## src/rtl/m_timer.sv

```systemverilog
// Memory-mapped down-counting timer with one-shot (level) or periodic (pulse) interrupt.
// Registers: 0=CTRL {IM,MODE[1:0],EN}, 1=PRESET, 2=COUNT (read-only), 3=reserved.
module m_timer #(
    parameter int unsigned CNT_W = 32
) (
    input  logic        clk,
    input  logic        reset,
    input  logic [1:0]  addr,
    input  logic        we,
    input  logic [31:0] din,
    output logic [31:0] dout,
    output logic        irq
);

    typedef enum logic [1:0] {StIdle, StLoad, StCnt, StInt} state_e;

    state_e           state_q;
    logic [3:0]       ctrl_q;
    logic [CNT_W-1:0] preset_q;
    logic [CNT_W-1:0] count_q;
    logic             irq_flag_q;

    logic en;
    logic periodic;
    logic ctrl_wr;
    logic preset_wr;

    assign en        = ctrl_q[0];
    assign periodic  = (ctrl_q[2:1] == 2'd1);
    assign ctrl_wr   = we && (addr == 2'd0);
    assign preset_wr = we && (addr == 2'd1);

    // FSM decisions use the registered CTRL, so a write this edge takes effect next edge.
    always_ff @(posedge clk or posedge reset) begin
        if (reset) begin
            state_q    <= StIdle;
            ctrl_q     <= 4'd0;
            preset_q   <= '0;
            count_q    <= '0;
            irq_flag_q <= 1'b0;
        end else begin
            if (preset_wr) begin
                preset_q <= din[CNT_W-1:0];
            end
            // Placed before the FSM so a same-edge hardware set of the flag wins.
            if (ctrl_wr) begin
                irq_flag_q <= 1'b0;
            end

            unique case (state_q)
                StIdle: begin
                    if (en) begin
                        state_q <= StLoad;
                    end
                end
                StLoad: begin
                    count_q <= preset_q;
                    state_q <= en ? StCnt : StIdle;
                end
                StCnt: begin
                    if (!en) begin
                        state_q <= StIdle;
                    end else if (count_q <= CNT_W'(1)) begin
                        count_q    <= '0;
                        irq_flag_q <= 1'b1;
                        state_q    <= StInt;
                    end else begin
                        count_q <= count_q - CNT_W'(1);
                    end
                end
                StInt: begin
                    if (periodic) begin
                        irq_flag_q <= 1'b0;
                        state_q    <= StLoad;
                    end else begin
                        ctrl_q[0] <= 1'b0;
                        state_q   <= StIdle;
                    end
                end
                default: state_q <= StIdle;
            endcase

            // Placed after the FSM so a software write overrides the hardware EN clear.
            if (ctrl_wr) begin
                ctrl_q <= din[3:0];
            end
        end
    end

    always_comb begin
        dout = 32'd0;
        unique case (addr)
            2'd0:    dout = {28'd0, ctrl_q};
            2'd1:    dout = 32'(preset_q);
            2'd2:    dout = 32'(count_q);
            default: dout = 32'd0;
        endcase
    end

    assign irq = irq_flag_q & ctrl_q[3];

endmodule

```

## config.mk

```make
export PLATFORM = asap7
export DESIGN_NAME = m_timer
export DESIGN_NICKNAME = d
export VERILOG_FILES = /design/src/rtl/m_timer.sv
export SDC_FILE = /design/constraint.sdc
export NUM_CORES = 1
export LEC_CHECK = 0
export BUFFER_PORTS_ARGS = -buffer_cell BUFx4_ASAP7_75t_R
export CORE_MARGIN = 1
export CORE_UTILIZATION = 63
export CORNER = WC
export CTS_CLUSTER_SIZE = 10
export DETAILED_ROUTE_END_ITERATION = 16
export PLACE_DENSITY = 0.88
export RECOVER_POWER = 50
export SYNTH_ARGS = -nofsm -noshare
export SYNTH_HDL_FRONTEND = slang
export SYNTH_SLANG_ARGS = --single-unit
```

## constraint.sdc

```tcl
# times in ps, capacitances in fF
create_clock -name clk -period 1305 [get_ports clk]
set_clock_uncertainty 10 [all_clocks]
set_input_delay 391.5 -clock clk [delete_from_list [all_inputs] [get_ports clk]]
set_output_delay 391.5 -clock clk [all_outputs]
set_load 2 [all_outputs]
```

==> results of run 1 <==
==> cell usage after synthesis, types with 7 or more instances <==
cell	instances
AND2x2	20
BUFx2	22
INVx1	39
AOI21x1	7
AND3x1	21
AO32x1	16
AO21x1	19
OAI21x1	8
BUFx3	7
NAND2x1	48
OAI22x1	46
DFFASRHQNx1	71
OA21x2	49
AND4x1	15
OA22x2	8
==> state kept, by name, summed over array words and instances, names as in the netlist <==
signal / cells
count_q: 32
preset_q: 32
ctrl_q: 4
state_q: 2
irq_flag_q: 1
==> worst paths after layout <==
check                                          end  slack [ps]  depth (start not counted)
max                                       dout[21]         226                          6
min                        count_q[31]$_DFFE_PP0P_          91                          1
max reg2reg                count_q[12]$_DFFE_PP0P_         612                          5
min reg2reg                count_q[31]$_DFFE_PP0P_          91                          1
max in group asynchronous  count_q[24]$_DFFE_PP0P_         555                          3
min in group asynchronous  preset_q[1]$_DFFE_PP0P_         440                          2
==> logic make-up (layout without fill, tap and decap cells) <==
kind of cell	Yosys count	in the layout	share of synthesized area, %
other	1	71	0.0652
AND/OR/NAND/NOR	137	137	19.9
XOR/XNOR	1	1	0.239
flip-flops	71	71	40.1
AO/OA/AOI/OAI	172	172	31.3
buffers and inverters	80	131	8.36
==> cell usage in the layout (no fill, tap or decap), drive strengths merged <==
master / netlist / final
BUF: 40 / 89
DFFASRHQN: 71 / 71
TIEHI: 1 / 71
NAND2: 50 / 50
OA21: 49 / 49
OAI22: 46 / 46
INV: 40 / 42
AND3: 22 / 22
AND2: 20 / 20
AO21: 20 / 20
AND4: 20 / 20
AO32: 16 / 16
AO22: 10 / 10
OAI21: 8 / 8
OA22: 8 / 8
AOI21: 7 / 7
OR3: 6 / 6
NAND3: 6 / 6
AND5: 6 / 6
NOR2: 4 / 4
AO221: 3 / 3
AO31: 2 / 2
OR2: 1 / 1
OR4: 1 / 1
OA31: 1 / 1
XOR2: 1 / 1
NOR3: 1 / 1
OA211: 1 / 1
AOI22: 1 / 1
==> layer usage <==
metal / routed length (um) / global-route usage [%]
M5: 52 / 3.94
M4: 197 / 3.09
M3: 707 / 23.4
M2: 452 / 26.6
M6: 0 / 0
M7: 0 / 0
==> worst register-to-register path, stage delays in order (launching register included) <==
cell         delay (ps)
DFFASRHQNx1         130
INVx1                82
OR3x1               101
NAND2x1             200
AND5x1              116
OR3x1                28
==> power by group through the flow <==
stage          sequential [W]  clock (W)  combinational (W)
2_1_floorplan       0.0000903          0          0.0000870
3_3_place_gp        0.0000995          0          0.0000880
3_5_place_dp         0.000100          0          0.0000897
4_1_cts             0.0000986  0.0000309          0.0000901
5_1_grt              0.000101  0.0000328          0.0000952
6_report            0.0000992  0.0000310          0.0000913
==> layout make-up <==
type	count	area share (%)
multi-input combinational	310	44.5
sequential	71	34.8
timing repair buffer	75	9.72
tie	71	4.01
tap	74	2.79
inverter	40	2.26
clock buffer	14	1.75
clock inverter	2	0.188
==> per-stage QoR <==
| step | utilization (%) | instances |
|---|---|---|
| 6_report | 75.5 | 657 |
| 5_1_grt | 75.5 | 657 |
| 4_1_cts | 75.7 | 657 |
| 3_5_place_dp | 74.2 | 641 |
| 3_3_place_gp | 74.2 | 641 |
| 2_1_floorplan | - | 532 |
==> metrics.json, run 1 <==
{
  "route": {
    "wl_per_cell_um": 2.15,
    "drt_pre_antenna_iters": 4,
    "drc": 0,
    "drt.antenna.violating_nets": 0,
    "first_drt_iteration_drcs": 235,
    "dr_total_vias": 5221,
    "viasPerCell": 7.95,
    "wirelength_mm": 1.41
  },
  "power": {
    "p_sw_w": 0.0000878,
    "seq_power_share_pct": 44.8,
    "totalPowerFinal_w": 0.000222,
    "power.static_leakage_nw": 735,
    "p_clk_share_pct": 14.0,
    "ir_drop_mv": 1.36,
    "switching_share_of_total_power_pct": 39.6,
    "internal_power_w": 0.000133,
    "combinationalPowerShare_pct": 41.2,
    "cell_pwr_density_nw_per_um2": 2860
  },
  "logic_synthesis": {
    "synth-seq-area-share_pct": 40.1,
    "avgSynthCellArea_sq_um": 0.145,
    "synthArstFlopShare_pct": 100,
    "synth_ff_type": "DFFASRHQNx1",
    "syn_inst": 462,
    "post_synth_main_area_contributors": "DFFASRHQNx1, OAI22x1, OA21x2",
    "count_of_cell_types_in_the_netlist": 42,
    "mappedNetlistArea_sq_um": 67.1,
    "area_share_of_the_largest_cell_type_after_synthesis_pct": 40.1,
    "synth_top_area_cell": "DFFASRHQNx1",
    "ff_latch_count_synth": 71,
    "synthesis.yosys.warnings": 1
  },
  "sta": {
    "finalWorstPathRequiredPeriod_ps": 1079,
    "worst_hold_slack_ps": 90.8,
    "final_min_period_over_clock_period_pct": 82.6,
    "max_freq_mhz": 927,
    "timing.setup.tns_ps": 0,
    "final-max-slew-violation-count": 75,
    "final-setup-viol-count": 0,
    "final-hold-violation-count": 0,
    "fin_ws_ps": 226,
    "rsz0062_at_grt": "false",
    "maxSlewHeadroom_pct": -71.9,
    "max_slew.worst_pin.slew_ps": 550
  },
  "die": {
    "fp-row-count": 37,
    "ports": 70,
    "area_inside_the_core_boundary_sq_um": 102,
    "die_area_sq_um": 152,
    "die_h_um": 12.3,
    "initial_utilization_pct": 65.5,
    "die_x_um": 12.3
  },
  "cells_and_area": {
    "postLayoutCellArea_sq_um": 77.4,
    "seqCellArea_sq_um": 26.9,
    "antennaDiodeCount": 0,
    "layout-drive-gt1-share_pct": 32.2,
    "layout_stage_area_growth_over_the_synthesis_result_pct": 15.4,
    "nFillCells": 510,
    "number_of_nets_in_the_layout": 615,
    "area_of_the_multi_input_gates_sq_um": 34.5
  },
  "critical_path": {
    "critical-path-max-stage-delay_ps": 88,
    "critPathLaunchType": "primary input",
    "timing.critical_path.from": "addr[0]",
    "critical_path.cell_chain": "BUFx4 > INVx1 > NAND2x1 > BUFx2 > OAI22x1 > BUFx4",
    "critPathBufInv": 4,
    "timing.critical_path.slowest_stage_cell": "BUFx2",
    "reg_to_reg_startpoint": "state_q[0]$_DFFE_PP0P_",
    "timing.critical_path.mode_cell": "BUFx4",
    "cp.arrival_ps": 677,
    "worst-endpoint-required_ps": 904,
    "path_max_fanout": 17,
    "crit_type": "primary input to output pin",
    "worst_path_dominant_cell_family": "buffers and inverters",
    "crit_path_end_kind": "output pin"
  },
  "clock_network": {
    "clock_tree.htree_level_count": 3,
    "clkTransAtPathRegs_ps": 54,
    "cts-root-to-sink-buffers": 2,
    "cts.root.buffer_cell": "BUFx2",
    "cts-buffers-inserted": 9,
    "cts_resized": 0,
    "post-cts-setup-buffers": 0,
    "tritoncts_num_sinks": 71,
    "tritoncts": "built",
    "worst_skew_pair.late_latency_ps": 98,
    "holdBufCountCts": 0
  },
  "placement": {
    "post_dp_cell_area_sq_um": 76.1,
    "replace_congestion": 0.581,
    "numPortBuffers": 69,
    "pre_cts_ws_ps": 233,
    "placed_wire_length_estimate_mm": 1.00
  },
  "job": {
    "max_cap_violations": 0
  },
  "run_status": {
    "run_status": "finished, violations left",
    "failed_checks": "max-slew violations"
  },
  "grt": {
    "number_of_global_route_vias_before_repair": 4745,
    "globalRouteOverflowTotal": 0,
    "grt_first_pass_wirelength_mm": 2.30,
    "overall_global_routing_usage_pct": 11.6,
    "grt_max_degree": 47
  },
  "worst_hold_path": {
    "holdCritStartpoint": "preset_q[31]$_DFFE_PP0P_",
    "hp-class": "register to register"
  }
}
(Power assumes the default switching activity.)
==> inputs of run 2 (changes only) <==
Settings changed: CORE_UTILIZATION 63 to 53, PLACE_DENSITY 0.88 to 0.8.
Clock period 1305 ps to 980 ps, I/O delays scaled along.
==> run 2 against run 1 <==
Effect of this change: the flow still finishes with violations (max-slew violations); utilization fell by 13 points; clock-buffer cell count is the same; first-iteration DRC count is 22% lower; critical path depth is the same; via count shrank 2.6%; worst hold slack got worse by 0.66 ps; critical path type unchanged; largest cell class unchanged; highest routed layer unchanged.
==> metrics.json, run 2 (synthesis gave the netlist of run 1 again) <==
{
  "run_status": {
    "run_status": "finished, violations left",
    "failed_checks": "max-slew violations"
  },
  "route": {
    "drt.antenna.violating_nets": 0,
    "drc": 0,
    "wl_per_cell_um": 2.20,
    "viasPerCell": 7.68,
    "dr_total_vias": 5087,
    "first_drt_iteration_drcs": 184,
    "drt_pre_antenna_iters": 4,
    "wirelength_mm": 1.45
  },
  "critical_path": {
    "worst_r2r_endpoint": "count_q[12]$_DFFE_PP0P_",
    "worst_r2r_path_depth": 5,
    "critPathBufInv": 4,
    "cp.arrival_ps": 572,
    "critical-path-max-stage-delay_ps": 85,
    "crit_path_end_kind": "output pin",
    "critical_path.cell_chain": "BUFx4 > INVx1 > NAND2x1 > BUFx2 > OAI22x1 > BUFx4",
    "critPathLaunchType": "primary input",
    "reg_to_reg_startpoint": "state_q[0]$_DFFE_PP0P_",
    "worstSetupPathDepth": 6,
    "timing.critical_path.mode_cell": "BUFx4",
    "timing.critical_path.slowest_stage_cell": "BUFx2",
    "worst_path_dominant_cell_family": "buffers and inverters",
    "worst-endpoint-required_ps": 676,
    "crit_type": "primary input to output pin",
    "ff2ff_setup_slack_ps": 328,
    "path_max_fanout": 15
  },
  "power": {
    "seq_power_share_pct": 44.1,
    "cell_pwr_density_nw_per_um2": 3860,
    "power.static_leakage_nw": 743,
    "combinationalPowerShare_pct": 40.5,
    "switching_share_of_total_power_pct": 38.6,
    "ir_drop_mv": 2.14,
    "p_sw_w": 0.000116,
    "internal_power_w": 0.000184,
    "p_clk_share_pct": 15.4,
    "totalPowerFinal_w": 0.000301
  },
  "grt": {
    "grt_max_degree": 53,
    "grt_first_pass_wirelength_mm": 2.35,
    "overall_global_routing_usage_pct": 10.3,
    "number_of_global_route_vias_before_repair": 4769,
    "globalRouteOverflowTotal": 0
  },
  "die": {
    "ports": 70,
    "die_area_sq_um": 176,
    "die_h_um": 13.3,
    "initial_utilization_pct": 54.2,
    "area_inside_the_core_boundary_sq_um": 124,
    "fp-row-count": 41,
    "die_x_um": 13.3
  },
  "clock_network": {
    "cts-root-to-sink-buffers": 2,
    "cts-buffers-inserted": 9,
    "post-cts-setup-buffers": 0,
    "tritoncts": "built",
    "holdBufCountCts": 0,
    "tritoncts_num_sinks": 71,
    "worst_skew_pair.late_latency_ps": 91,
    "clock_tree.htree_level_count": 3,
    "clkTransAtPathRegs_ps": 33,
    "cts_resized": 0,
    "cts.root.buffer_cell": "BUFx4"
  },
  "sta": {
    "timing.setup.tns_ps": 0,
    "finalWorstPathRequiredPeriod_ps": 876,
    "final-setup-viol-count": 0,
    "rsz0062_at_grt": "false",
    "final-max-slew-violation-count": 85,
    "max_freq_mhz": 1140,
    "final_min_period_over_clock_period_pct": 89.4,
    "maxSlewHeadroom_pct": -109,
    "max_slew.worst_pin.slew_ps": 670,
    "final-hold-violation-count": 0,
    "worst_hold_slack_ps": 90.1
  },
  "placement": {
    "placed_cells": 648,
    "numPortBuffers": 69,
    "replace_congestion": 0.566,
    "placed_wire_length_estimate_mm": 1.02
  },
  "cells_and_area": {
    "layout_stage_area_growth_over_the_synthesis_result_pct": 16.0,
    "layout.cells.most_common_list": "BUFx4, DFFASRHQNx1, TIEHIx1, NAND2x1, OA21x2",
    "biggestRegsByFlops": "count_q: 32 flops, preset_q: 32 flops, ctrl_q: 4 flops",
    "layout-drive-gt1-share_pct": 32.1,
    "antennaDiodeCount": 0,
    "nFillCells": 691,
    "finish.cell_count_without_fillers": 662,
    "layout.cells.most_common": "BUFx4",
    "number_of_nets_in_the_layout": 614,
    "area_of_the_multi_input_gates_sq_um": 34.5,
    "final_util_pct": 62.9,
    "seqCellArea_sq_um": 26.9
  },
  "worst_hold_path": {
    "timing.hold.worst_path_depth": 1,
    "hp-class": "register to register",
    "holdCritStartpoint": "preset_q[31]$_DFFE_PP0P_",
    "worst_hold_path.endpoint": "count_q[31]$_DFFE_PP0P_"
  },
  "job": {
    "max_cap_violations": 0
  }
}
-- run 2: worst max-delay path by stage --
stage,start,end,slack [ps]
floorplan,addr[1],dout[11],98
global placement,addr[0],dout[23],117
detailed placement,addr[0],dout[0],109
CTS,addr[0],dout[0],109
global route,addr[0],dout[24],95
finish,addr[0],dout[25],104
-- run 2: area by class of cell --
type                    count  share of cell area, %
multi-input cells         310                   44.3
flip-flops and latches     71                   34.6
repair buffers             74                   9.64
tie cells                  71                   3.99
well taps                  82                   3.07
inverters                  40                   2.30
clock buffers              14                   2.17
-- run 2: power groups by stage --
stage	sequential (W)	combinational, W	clock (W)
after global placement	0.000133	0.000117	0
after CTS	0.000132	0.000120	0.0000462
final	0.000133	0.000122	0.0000464
after detailed placement	0.000133	0.000120	0
after floorplan	0.000120	0.000116	0
after global routing	0.000135	0.000127	0.0000487
-- run 2: per-stage QoR --
step	instance area, sq um	worst slack, ps
4_1_cts	78.0	109
6_report	77.9	104
2_1_floorplan	70.2	98.3
5_1_grt	77.9	94.7
3_3_place_gp	76.3	117
3_5_place_dp	76.3	109
-- run 2: per-layer routing --
| metal | vias to the layer above | wire, um | track usage [%] |
|---|---|---|---|
| M2 | 2803 | 493 | 22.8 |
| M7 | - | 0 | 0 |
| M6 | 0 | 0 | 0 |
| M3 | 382 | 752 | 21.6 |
| M1 | 1839 | - | - |
| M4 | 63 | 160 | 2.72 |
| M5 | 0 | 48 | 3.08 |
==> inputs of run 3 (changes only) <==
Settings changed: CORE_MARGIN 1 to 0.5.
==> run 3 against run 2 <==
Effect of this change: the run still ends with max-slew violations unresolved; non-clock buffer count is the same; first-iteration DRC count shrank 42%; combinational power is essentially flat; sequential power is essentially flat; global-route usage grew 1.3 points; sequential share of layout area is essentially flat; design area shrank 0.11%; maximum frequency grew 0.55%; sequential cell count is the same; critical endpoint is now dout[24]; largest cell class unchanged; highest routed layer unchanged.
==> metrics.json, run 3 (synthesis gave the netlist of run 1 again) <==
{
  "clock_network": {
    "holdBufCountCts": 0,
    "post-cts-setup-buffers": 0,
    "worst_skew_pair.late_latency_ps": 91,
    "cts_resized": 0,
    "tritoncts": "built",
    "cts-root-to-sink-buffers": 2,
    "clkTransAtPathRegs_ps": 30,
    "clock_tree.htree_level_count": 3,
    "cts.root.buffer_cell": "BUFx4",
    "cts-buffers-inserted": 9,
    "tritoncts_num_sinks": 71
  },
  "critical_path": {
    "critPathBufInv": 4,
    "crit_type": "primary input to output pin",
    "critPathLaunchType": "primary input",
    "critical_path.cell_chain": "BUFx4 > INVx1 > NAND2x1 > BUFx2 > OAI22x1 > BUFx4",
    "timing.critical_path.slowest_stage_cell": "BUFx2",
    "worst_path_dominant_cell_family": "buffers and inverters",
    "timing.critical_path.mode_cell": "BUFx4",
    "cp.arrival_ps": 567,
    "worst-endpoint-required_ps": 676,
    "crit_path_end_kind": "output pin",
    "path_max_fanout": 15,
    "critical-path-max-stage-delay_ps": 83
  },
  "sta": {
    "max_freq_mhz": 1150,
    "maxSlewHeadroom_pct": -116,
    "rsz0062_at_grt": "false",
    "finalWorstPathRequiredPeriod_ps": 871,
    "final-max-slew-violation-count": 85,
    "final-hold-violation-count": 0,
    "final_min_period_over_clock_period_pct": 88.9,
    "timing.setup.tns_ps": 0,
    "worst_hold_slack_ps": 89.5,
    "final-setup-viol-count": 0,
    "max_slew.worst_pin.slew_ps": 690
  },
  "run_status": {
    "run_status": "finished, violations left",
    "failed_checks": "max-slew violations"
  },
  "route": {
    "wirelength_mm": 1.37,
    "dr_total_vias": 4963,
    "drt.antenna.violating_nets": 0,
    "viasPerCell": 7.51,
    "drt_pre_antenna_iters": 4,
    "first_drt_iteration_drcs": 106,
    "wl_per_cell_um": 2.08,
    "drc": 0
  },
  "cells_and_area": {
    "biggestRegsByFlops": "count_q: 32 flops, preset_q: 32 flops, ctrl_q: 4 flops",
    "layout.cells.most_common": "BUFx4",
    "number_of_nets_in_the_layout": 614,
    "layout-drive-gt1-share_pct": 32.0,
    "final_util_pct": 62.9,
    "seqCellArea_sq_um": 26.9,
    "nFillCells": 670,
    "postLayoutCellArea_sq_um": 77.8,
    "layout.cells.most_common_list": "BUFx4, DFFASRHQNx1, TIEHIx1, NAND2x1, OA21x2",
    "layout_stage_area_growth_over_the_synthesis_result_pct": 15.9,
    "area_of_the_multi_input_gates_sq_um": 34.5,
    "antennaDiodeCount": 0
  },
  "job": {
    "max_cap_violations": 0
  },
  "die": {
    "die_h_um": 12.3,
    "ports": 70,
    "die_area_sq_um": 150,
    "die_x_um": 12.3,
    "area_inside_the_core_boundary_sq_um": 124,
    "fp-row-count": 41,
    "initial_utilization_pct": 54.2
  },
  "power": {
    "combinationalPowerShare_pct": 40.6,
    "internal_power_w": 0.000182,
    "power.static_leakage_nw": 742,
    "switching_share_of_total_power_pct": 38.5,
    "cell_pwr_density_nw_per_um2": 3830,
    "p_sw_w": 0.000115,
    "ir_drop_mv": 2.23,
    "seq_power_share_pct": 44.5,
    "p_clk_share_pct": 14.9
  },
  "placement": {
    "post_dp_cell_area_sq_um": 76.3,
    "placed_wire_length_estimate_um": 974,
    "numPortBuffers": 69,
    "replace_congestion": 0.560
  },
  "grt": {
    "grt_first_pass_wirelength_mm": 2.21,
    "overall_global_routing_usage_pct": 11.6,
    "globalRouteOverflowTotal": 0,
    "number_of_global_route_vias_before_repair": 4519,
    "grt_max_degree": 53
  },
  "worst_hold_path": {
    "hp-class": "register to register"
  }
}
## run 3: worst paths after layout
kind                                     startpoint  cells after the start                       end  slack, ps
setup / recovery                            addr[0]                      6                  dout[24]        109
hold / removal             preset_q[31]$_DFFE_PP0P_                      1   count_q[31]$_DFFE_PP0P_         90
setup reg to reg             state_q[0]$_DFFE_PP0P_                      5   count_q[12]$_DFFE_PP0P_        339
hold reg to reg            preset_q[31]$_DFFE_PP0P_                      1   count_q[31]$_DFFE_PP0P_         90
max in group asynchronous                     reset                      3  preset_q[29]$_DFFE_PP0P_        277
min in group asynchronous                     reset                      2     ctrl_q[3]$_DFFE_PP0P_        393
## run 3: area by class of cell
cell class	count	area share, %
multi-input combinational	310	44.3
sequential	71	34.6
timing repair buffer	74	9.69
tie	71	3.99
tap	82	3.07
inverter	40	2.31
clock buffer	13	2.02
## run 3: power groups by stage
stage / registers [W] / logic, W / clock network [W]
2_1_floorplan: 0.000120 / 0.000116 / 0
3_3_place_gp: 0.000133 / 0.000117 / 0
3_5_place_dp: 0.000133 / 0.000120 / 0
4_1_cts: 0.000132 / 0.000120 / 0.0000449
5_1_grt: 0.000135 / 0.000126 / 0.0000471
6_report: 0.000133 / 0.000121 / 0.0000443
## run 3: metal layers
layer	vias up	part of all wire (%)	routed length, um	GRT usage, %
M5	0	2.9	40	3.66
M7	-	0	0	0
M6	0	0	0	0
M4	57	10	143	2.70
M3	362	52	709	23.6
M2	2706	35	480	27.0
M1	1838	-	-	-
## run 3: through the flow
stage	total power (W)	instances	worst slack, ps
2_1_floorplan	0.000236	532	98.3
3_3_place_gp	0.000250	648	118
3_5_place_dp	0.000253	648	108
4_1_cts	0.000297	661	109
5_1_grt	0.000308	661	96.8
6_report	0.000298	661	109
